## config.mk

```make
export PLATFORM = ihp-sg13g2
export DESIGN_NAME = arbiter_tree_rr
export DESIGN_NICKNAME = d
export VERILOG_FILES = /design/src/rtl/arb_pkg.sv /design/src/rtl/arbiter_tree_rr_leaf.sv /design/src/rtl/arbiter_tree_rr.sv
export SDC_FILE = /design/constraint.sdc
export NUM_CORES = 1
export LEC_CHECK = 0
export ABC_CLOCK_PERIOD_IN_PS = 1600
export BUFFER_PORTS_ARGS = -buffer_cell sg13g2_buf_1
export CAP_MARGIN = 20
export CORE_MARGIN = 20
export CORE_UTILIZATION = 52
export DETAILED_ROUTE_END_ITERATION = 6
export PLACE_DENSITY = 0.77
export SLEW_MARGIN = 20
export SYNTH_ARGS = -nofsm -noshare
export SYNTH_HDL_FRONTEND = slang
export SYNTH_SLANG_ARGS = --single-unit
```

## constraint.sdc

```tcl
create_clock -name clk -period 1.6 [get_ports clk]
set_input_delay 0.08 -clock clk [delete_from_list [all_inputs] [get_ports clk]]
set_output_delay 0.08 -clock clk [all_outputs]
set_load 0.005 [all_outputs]
```

## src/rtl/arb_pkg.sv

```systemverilog
// Shared types and the circular first-set-bit search used by every arbiter level.
package arb_pkg;

  // Widest vector rr_pick can search; N must not exceed this.
  localparam int unsigned PICK_MAX_W = 64;
  localparam int unsigned PICK_IDX_W = 6;

  typedef enum logic {
    IDLE = 1'b0,
    OWN  = 1'b1
  } arb_state_e;

  typedef struct packed {
    logic                  found;
    logic [PICK_IDX_W-1:0] idx;
  } pick_t;

  // First set bit of vec[w-1:0], scanning upward from ptr and wrapping at w.
  function automatic pick_t rr_pick(input logic [PICK_MAX_W-1:0] vec,
                                    input logic [PICK_IDX_W-1:0] ptr,
                                    input int unsigned           w);
    pick_t       res;
    int unsigned k;
    res = '0;
    k   = 0;
    for (int unsigned i = 0; i < PICK_MAX_W; i++) begin
      if ((i < w) && !res.found) begin
        k = (32'(ptr) + i) % w;
        if (vec[k[PICK_IDX_W-1:0]]) begin
          res.found = 1'b1;
          res.idx   = k[PICK_IDX_W-1:0];
        end
      end
    end
    return res;
  endfunction

endpackage

```

## src/rtl/arbiter_tree_rr_leaf.sv

```systemverilog
// W-wide round-robin picker with a pointer that advances past the winner on upd_i.
module rr_leaf
  import arb_pkg::*;
#(
  parameter  int unsigned W  = 2,
  localparam int unsigned IW = (W > 1) ? $clog2(W) : 1
) (
  input  logic          clk,
  input  logic          rst_n,
  input  logic [W-1:0]  vec_i,
  input  logic          upd_i,
  output logic          found_c_o,
  output logic [IW-1:0] idx_c_o
);

  logic [IW-1:0]         ptr_q;
  logic [IW-1:0]         ptr_d;
  logic [PICK_MAX_W-1:0] vec_ext;
  pick_t                 pick;

  // Combinational pick plus next pointer value.
  always_comb begin
    vec_ext          = '0;
    vec_ext[W-1:0]   = vec_i;
    pick             = rr_pick(vec_ext, PICK_IDX_W'(ptr_q), W);
    found_c_o        = pick.found;
    idx_c_o          = IW'(pick.idx);
    ptr_d            = ptr_q;
    if (upd_i && pick.found) begin
      ptr_d = IW'((32'(pick.idx) + 32'd1) % W);
    end
  end

  // Pointer register; reset gives lowest index top priority.
  always_ff @(posedge clk) begin
    if (!rst_n) begin
      ptr_q <= '0;
    end else begin
      ptr_q <= ptr_d;
    end
  end

endmodule

```

## src/rtl/arbiter_tree_rr.sv

```systemverilog
// Two-level round-robin tree arbiter with transaction lock and hold timeout.
module arbiter_tree_rr
  import arb_pkg::*;
#(
  parameter int unsigned N        = 8,
  parameter int unsigned LEAF     = 2,
  parameter int unsigned MAX_HOLD = 16
) (
  input  logic                 clk,
  input  logic                 rst_n,
  input  logic [N-1:0]         req,
  output logic [N-1:0]         grant,
  output logic                 grant_valid,
  output logic [$clog2(N)-1:0] grant_id,
  output logic                 preempt
);

  localparam int unsigned G         = N / LEAF;
  localparam int unsigned IDW       = $clog2(N);
  localparam int unsigned LIW       = (LEAF > 1) ? $clog2(LEAF) : 1;
  localparam int unsigned RIW       = (G > 1) ? $clog2(G) : 1;
  localparam int unsigned HW        = (MAX_HOLD > 0) ? $clog2(MAX_HOLD + 1) : 1;
  localparam int unsigned HOLD_LAST = (MAX_HOLD > 0) ? MAX_HOLD - 1 : 0;

  arb_state_e     state_q, state_d;
  logic [HW-1:0]  hold_q, hold_d;
  logic [N-1:0]   grant_q, grant_d;
  logic [IDW-1:0] gid_q, gid_d;
  logic           valid_q, valid_d;
  logic           pre_q, pre_d;

  logic           owner_req_c;
  logic           expiry_c;
  logic           issue_c;
  logic [N-1:0]   masked_req_c;
  logic [G-1:0]   grp_req_c;
  logic [LIW-1:0] leaf_idx_c [G];
  logic [G-1:0]   leaf_upd_c;
  logic           root_found_c;
  logic [RIW-1:0] root_idx_c;
  logic [LIW-1:0] win_local_c;
  logic [IDW-1:0] win_id_c;
  logic [N-1:0]   win_onehot_c;

  // Owner status and request masking on hold expiry.
  always_comb begin
    owner_req_c  = req[gid_q];
    expiry_c     = (state_q == OWN) && owner_req_c && (MAX_HOLD != 0) &&
                   (hold_q == HW'(HOLD_LAST));
    masked_req_c = expiry_c ? (req & ~grant_q) : req;
  end

  for (genvar g = 0; g < G; g++) begin : g_leaf
    rr_leaf #(.W(LEAF)) u_leaf (
      .clk       (clk),
      .rst_n     (rst_n),
      .vec_i     (masked_req_c[g*LEAF +: LEAF]),
      .upd_i     (leaf_upd_c[g]),
      .found_c_o (grp_req_c[g]),
      .idx_c_o   (leaf_idx_c[g])
    );
  end

  rr_leaf #(.W(G)) u_root (
    .clk       (clk),
    .rst_n     (rst_n),
    .vec_i     (grp_req_c),
    .upd_i     (issue_c),
    .found_c_o (root_found_c),
    .idx_c_o   (root_idx_c)
  );

  // Global winner from the root choice and that group's local pick.
  always_comb begin
    win_local_c = '0;
    leaf_upd_c  = '0;
    for (int unsigned g = 0; g < G; g++) begin
      if (RIW'(g) == root_idx_c) begin
        win_local_c   = leaf_idx_c[g];
        leaf_upd_c[g] = issue_c;
      end
    end
    win_id_c     = IDW'(32'(root_idx_c) * LEAF + 32'(win_local_c));
    win_onehot_c = {{(N-1){1'b0}}, 1'b1} << win_id_c;
  end

  // Ownership FSM: next state, hold counter and next output values.
  always_comb begin
    state_d = state_q;
    hold_d  = hold_q;
    grant_d = grant_q;
    gid_d   = gid_q;
    valid_d = valid_q;
    pre_d   = 1'b0;
    issue_c = 1'b0;
    case (state_q)
      IDLE: begin
        issue_c = root_found_c;
      end
      OWN: begin
        if (!owner_req_c) begin
          if (root_found_c) begin
            issue_c = 1'b1;
          end else begin
            state_d = IDLE;
            grant_d = '0;
            gid_d   = '0;
            valid_d = 1'b0;
            hold_d  = '0;
          end
        end else if (expiry_c) begin
          if (root_found_c) begin
            issue_c = 1'b1;
            pre_d   = 1'b1;
          end else begin
            hold_d = '0;
          end
        end else begin
          hold_d = hold_q + HW'(1);
        end
      end
      default: begin
        state_d = IDLE;
        grant_d = '0;
        gid_d   = '0;
        valid_d = 1'b0;
        hold_d  = '0;
      end
    endcase
    if (issue_c) begin
      state_d = OWN;
      grant_d = win_onehot_c;
      gid_d   = win_id_c;
      valid_d = 1'b1;
      hold_d  = '0;
    end
  end

  // State and output registers.
  always_ff @(posedge clk) begin
    if (!rst_n) begin
      state_q <= IDLE;
      hold_q  <= '0;
      grant_q <= '0;
      gid_q   <= '0;
      valid_q <= 1'b0;
      pre_q   <= 1'b0;
    end else begin
      state_q <= state_d;
      hold_q  <= hold_d;
      grant_q <= grant_d;
      gid_q   <= gid_d;
      valid_q <= valid_d;
      pre_q   <= pre_d;
    end
  end

  assign grant       = grant_q;
  assign grant_valid = valid_q;
  assign grant_id    = gid_q;
  assign preempt     = pre_q;

endmodule

```

## After elaboration in Yosys (flattened, before gate mapping)

Index checks and enable logic that the tools add are counted.

| storage, ports and cells | value |
|---|---|
| flip-flop bits (word level) | 25 |
| bits of input ports | 10 |
| output and inout port bits | 13 |
| word-level logic and storage cells | 137 |

| cells by class | value |
|---|---|
| add/subtract/negate cells | 14 |
| $lt $le $gt $ge | 13 |
| equality and inequality tests | 6 |
| shift-type cells | 1 |
| multiplexer cells | 76 |
| bitwise logic cells | 4 |
| reductions and logical operators | 12 |

Operator list:

| kind | number |
|---|---|
| $mux 7 | 19 |
| $lt 1x7->1 const B | 8 |
| $mux 8 | 5 |
| $mux 1 | 39 |
| $lt 2x7->1 const B | 4 |
| $mux 5 | 3 |
| $mux 3 | 4 |
| $add 1x1->1 const B | 8 |
| $and 8x8->8 | 1 |
| $bmux 1 s2 | 4 |
| $not 8->8 | 1 |
| $shl 1x3->8 const A | 1 |
| $logic_and 1x1->1 | 7 |
| $reduce_and 3->1 | 2 |
| $add 5x1->5 const B | 1 |
| $eq 5x4->1 const B | 1 |
| $add 2x1->2 const B | 2 |
| $add 2x2->2 const B | 2 |
| $eq 2x2->1 const A | 2 |
| $lt 3x4->1 const B | 1 |
| $add 3x1->3 | 1 |
| $bmux 1 s3 | 1 |
| $eq 1x2->1 const A | 1 |
| $logic_not 2->1 | 1 |
| other kinds (6) | 7 |

## Longest topological paths before layout

| logic depth | value |
|---|---|
| word-level depth | 27 |
| mapped depth | 11 |
| depth with buffers taken out | 8 |

## Hierarchy

From an unflattened synthesis, not the netlist that was laid out.

| second synthesis, totals | value |
|---|---|
| cells, all modules | 195 |
| area, all modules | 2,825.0 sq um |

Modules (own cells, without submodules):

| module | times used | cells an instance | area an instance (sq um) | sequential area each (sq um) |
|---|---|---|---|---|
| arbiter_tree_rr | 1 | 137 | 2,062.9 | 930.8 |
| rr_leaf at g_leaf[0].u_leaf ... | 4 | 9 | 116.1 | 49.0 |
| rr_leaf at u_root | 1 | 22 | 297.6 | 98.0 |

## Worst setup path after synthesis

No wires, ideal clock.

| path | value |
|---|---|
| kind | register to register |
| start | reg gid_q[2], in the netlist grant_id[2] |
| end | reg g_leaf[0].u_leaf.ptr_q |
| setup time | 118 ps |
| arrival | 1,647 ps |
| path slack | -165 ps |
| stages on the path, launching flop included | 9 |
| buffers on the path | 0 |
| cells stage by stage | dfrbpq_1 > mux2_1 > mux4_1 > a21o_1 > a221oi_1 > a221oi_1 > a221oi_1 > a21o_1 > and3_1 |

| on the way | value |
|---|---|
| longest elaborated chain between the ends | 21 |
| elaborated cells between the ends (all ways) | 56 |
| those cells by class | add/sub: 1; mux: 51; reduce/logical: 4 |

Ends and longest elaborated chain:

| what | line | text |
|---|---|---|
| from (decl) | arbiter_tree_rr.sv:28 | `logic [IDW-1:0] gid_q, gid_d;` |
| from (signal assigned) | arbiter_tree_rr.sv:152 | `gid_q <= gid_d;` |
| $bmux 1 s3 (*) | arbiter_tree_rr.sv:47 | `owner_req_c = req[gid_q];` |
| $mux 1 (not written as such) (*) | arbiter_tree_rr.sv:47 |  |
| $logic_and 1x1->1 (2 in a row) | arbiter_tree_rr.sv:48 | `expiry_c = (state_q == OWN) && owner_req_c && (MAX_HOLD != 0) &&` |
| $mux 8 | arbiter_tree_rr.sv:50 | `masked_req_c = expiry_c ? (req & ~grant_q) : req;` |
| $mux 1 (not written as such) (2 in a row) | arb_pkg.sv:29 | `if (vec[k[PICK_IDX_W-1:0]]) begin` |
| $mux 7 | arb_pkg.sv:29 |  |
| $mux 7 | arb_pkg.sv:27 | `if ((i < w) && !res.found) begin` |
| $bmux 1 s2 | arb_pkg.sv:29 |  |
| (+3 left out) | - |  |
| $mux 7 | arb_pkg.sv:27 |  |
| $mux 7, on equally long branches | arb_pkg.sv:27, arb_pkg.sv:29 |  |
| $mux 1 / $mux 7 (equally long branches) | arbiter_tree_rr.sv:102, arbiter_tree_rr.sv:112, arb_pkg.sv:27 |  |
| $mux 1 / $mux 7 (equally long branches) | - |  |
| $mux 1 / $mux 7 (equally long branches) | arbiter_tree_rr.sv:101, arb_pkg.sv:27 |  |
| $pmux 1 s2 / $logic_not 2->1 (equally long branches) | arbiter_tree_rr.sv:96, arbiter_tree_rr.sv:78 |  |
| $mux 1 | arbiter_tree_rr.sv:78 | `if (RIW'(g) == root_idx_c) begin` |
| $logic_and 1x1->1 | arbiter_tree_rr_leaf.sv:29 | `if (upd_i && pick.found) begin` |
| to (signal assigned) | arbiter_tree_rr_leaf.sv:39 | `ptr_q <= ptr_d;` |
| to (decl) | arbiter_tree_rr_leaf.sv:16 | `logic [IW-1:0] ptr_q;` |

Every way passes the cells marked *; elsewhere a longest branch is shown, timed or not. The select of a mux whose other input is x is not followed.
A chain may end at the register's enable or synchronous reset.

## Worst setup path after layout

| path | value |
|---|---|
| start | reg gid_q[2], in the netlist grant_id[2] |
| end | reg gid_q[0], in the netlist grant_id[0] |

| on the way | value |
|---|---|
| longest elaborated chain between the ends | 25 |
| elaborated cells between the ends (all ways) | 66 |
| those cells by class | add/sub: 1; eq/ne: 5; mux: 55; reduce/logical: 5 |

Ends and longest elaborated chain:

| what | line | text |
|---|---|---|
| $bmux 1 s3 (*) | arbiter_tree_rr.sv:47 |  |
| $mux 1 (not written as such) (*) | arbiter_tree_rr.sv:47 |  |
| $logic_and 1x1->1 (2 in a row) | arbiter_tree_rr.sv:48 |  |
| $mux 8 | arbiter_tree_rr.sv:50 |  |
| $mux 1 (not written as such) (2 in a row) | arb_pkg.sv:29 |  |
| $mux 7 | arb_pkg.sv:29 |  |
| $mux 7 | arb_pkg.sv:27 |  |
| $bmux 1 s2 | arb_pkg.sv:29 |  |
| (+4 left out) | - |  |
| $mux 7 | arb_pkg.sv:29 |  |
| $mux 7 | arb_pkg.sv:27 |  |
| $mux 7 | arb_pkg.sv:29 |  |
| $mux 7 | arb_pkg.sv:27 |  |
| $logic_not 2->1 | arbiter_tree_rr.sv:78 |  |
| $mux 1 (4 in a row) | arbiter_tree_rr.sv:78 |  |
| $add 3x1->3 | arbiter_tree_rr.sv:83 | `win_id_c = IDW'(32'(root_idx_c) * LEAF + 32'(win_local_c));` |
| $mux 3 | arbiter_tree_rr.sv:130 | `if (issue_c) begin` |

Marks and branches as above.

==> results.cfg <==
[logic_synthesis]
ys_ff_latch = 25
synth_cell_type_count = 28
synth_commonest_cells = 32 x nand2_1, 25 x dfrbpq_1, 19 x a21oi_1
syn-mean-instance-area_sq_um = 14.4
syn_area_sq_um = 2890
yosysMostFrequentCell = nand2_1
synth_seq_area_share = 0.424
ys.flop_type = dfrbpq_1
synthCells = 200
synth_largest_area_cell = dfrbpq_1
yosys_warnings = 1
synth_area_leaders = dfrbpq_1 42%, nand2_1 8.0%, a21oi_1 6.0%
synth_top_area_share = 0.424

[hold_path]
hp-class = input pin to register

[die]
core_area_sq_um = 5310
fp-row-count = 19
taps = 0
pin_count = 23
die_w_um = 115
die_area_sq_um = 13100
start_util = 0.544
die_h_um = 115

[grt]
grt_pass1_wl_mm = 10.6
antenna_found_initial = 0
overflow = 0
grt_max_degree = 9
grt.total_usage = 0.0746
grt_pass1_vias = 1771

[worst_setup_path]
cp.arrival_ns = 2.03
crit_type = register to register
max_stage_delay_ns = 0.28
critPathLaunchType = register
path_buf_inv = 2
cp_max_fo = 7
cp-end-kind = register
crit_family = multiplexers
regToRegSetupSlack_ns = -0.35
crit_path_cell_trace = mux2_1 > mux4_1 > buf_2 > buf_8 > a21oi_2 > o21ai_1 > a221oi_1 > or2_1 > mux4_1 > a21oi_2
cp_slowest_cell = mux4_1
required_ns = 1.68

[detailed_routing]
viasPerCell = 6.11
wl_per_cell_um = 23.7
ant_nets = 0
drt-pass1-iter-count = 4
drtIter0Drc = 219
vias = 1961
drc = 0
routed_wl_mm = 7.60

[cts]
cts_buffer_depth = 2
cts_buffers = 5
cts.clk_slew.worst_paths_ns = 0.05
clock_latency_ns = 0.20
cts-root-buf = buf_4
cts_num_sinks = 25
h-tree-depth = 2
cts_tree = done
hold_buffers = 0

[timing]
setup_tns_ns = -5.99
finalCriticalPeriod_ns = 1.95
worst_pin_slew_ns = 0.231
min_period_over_period = 1.22
fanout_violations = 0
final_max_slew_viol_count = 0
layout_setup_ws_ns = -0.350
timing.fmax_ghz = 0.513
finalHoldViolations = 0
setup_viol = 25
skew_ns = 0.00267
rsz0062_at_grt = yes
slew-limit-headroom = 0.908

[power_and_ir_drop]
p_leak_nw = 107
ir_drop_uv = 6200
p_per_area_nw_per_um2 = 527
finalPower_mw = 2.16

[status]
outcome = finished, violations left
failed_checks = negative setup slack

[final_layout]
nets = 330
syn2layout_area_growth_pct = 42.3
antennaDiodeCount = 0
stdcell_count = 321
final_core_util = 0.774
nFillCells = 203
drive_gt1_frac = 0.193

[placed_design]
dp_hpwl_mm = 5.04
numPortBuffers = 22
place_inst = 296
gp_congestion = 0.517

[flow_run]
cap_violations = 0
[worst register-to-register path: stages, from the launching register on]
cell and delay, ns:
dfrbpq_2 0.22, mux2_1 0.18, mux4_1 0.24, buf_2 0.12
buf_8 0.09, a21oi_2 0.07, o21ai_1 0.13, a221oi_1 0.23
or2_1 0.18, mux4_1 0.28, a21oi_2 0.08
[metrics by stage]
step                cell area (sq um)  hold WS (ns)  worst slack, ns
detailed placement               3580         0.296           -0.247
CTS                              3910         0.123           -0.224
floorplan                        3070         0.190          -0.0873
finish                           4110         0.146           -0.350
global route                     4110         0.149           -0.457
global placement                 3580         0.292           -0.185
[state kept, by name, indices dropped and copies added, names as in the netlist]
register / cells
preempt: 1
grant_valid: 1
grant_id: 3
grant: 8
u_root.ptr_q: 2
hold_q: 5
state_q: 1
g_leaf.u_leaf.ptr_q: 4
[path summary, 6_finish.rpt]
| check | from | endpoint | depth (start not counted) |
|---|---|---|---|
| max | grant_id[2]$_SDFFE_PN0P_ | grant_id[0]$_SDFFE_PN0P_ | 10 |
| min | rst_n | u_root.ptr_q[1]$_SDFFE_PN0P_ | 3 |
| max reg2reg | grant_id[2]$_SDFFE_PN0P_ | grant_id[0]$_SDFFE_PN0P_ | 10 |
| min reg2reg | grant[0]$_SDFFE_PN0P_ | grant[0]$_SDFFE_PN0P_ | 2 |
[logic make-up (layout without fill, tap and decap cells)]
family / Yosys count / after routing / share of synthesized area
buf+inv: 27 / 124 / 0.0679
xor+xnor: 1 / 1 / 0.00503
mux: 6 / 6 / 0.0515
simple gates: 83 / 83 / 0.245
compound gates: 57 / 57 / 0.204
flops: 25 / 25 / 0.424
other cells: 1 / 25 / 0.00251
[power by group]
group	internal, mW	switching, mW
logic	0.424	0.423
registers	0.995	0.0624
clock network	0.121	0.138
total	1.54	0.624
[layout make-up]
cell class,instances,area [sq um],share of cell area
multi-input combinational,147,1620,0.395
sequential,25,1230,0.299
timing repair buffer,100,902,0.220
tie,25,181,0.0442
inverter,16,87.1,0.0212
clock buffer,5,72.6,0.0177
clock inverter,3,16.3,0.00398
[per-layer routing]
layer / global-route usage / vias up / share of wire / routed length, um
Metal1: - / 929 / - / -
Metal2: 0.195 / 888 / 0.48 / 3640
Metal4: 0.000753 / 0 / 0.12 / 904
Metal5: 0 / - / 0 / 0
Metal3: 0.113 / 144 / 0.40 / 3060
[cells in the final DEF, fill, tap and decap left out, drive strengths merged, types with 5 or more instances in the layout]
cell / count
o21ai: 18
nand3: 6
a22oi: 5
a21o: 11
or2: 5
inv: 19
nor2: 11
buf: 105
dfrbpq: 25
tiehi: 25
nor3: 9
a21oi: 19
nand2: 32
[what timing repair did]
item                                   CTS  global route
gates resized for setup                 26            27
gates cloned                             0             0
setup buffers                           12            10
pin swaps                               12            19
setup endpoints to repair               25            25
endpoints found under the hold margin    0             0
No activity file was read; power rests on OpenSTA's default activity.
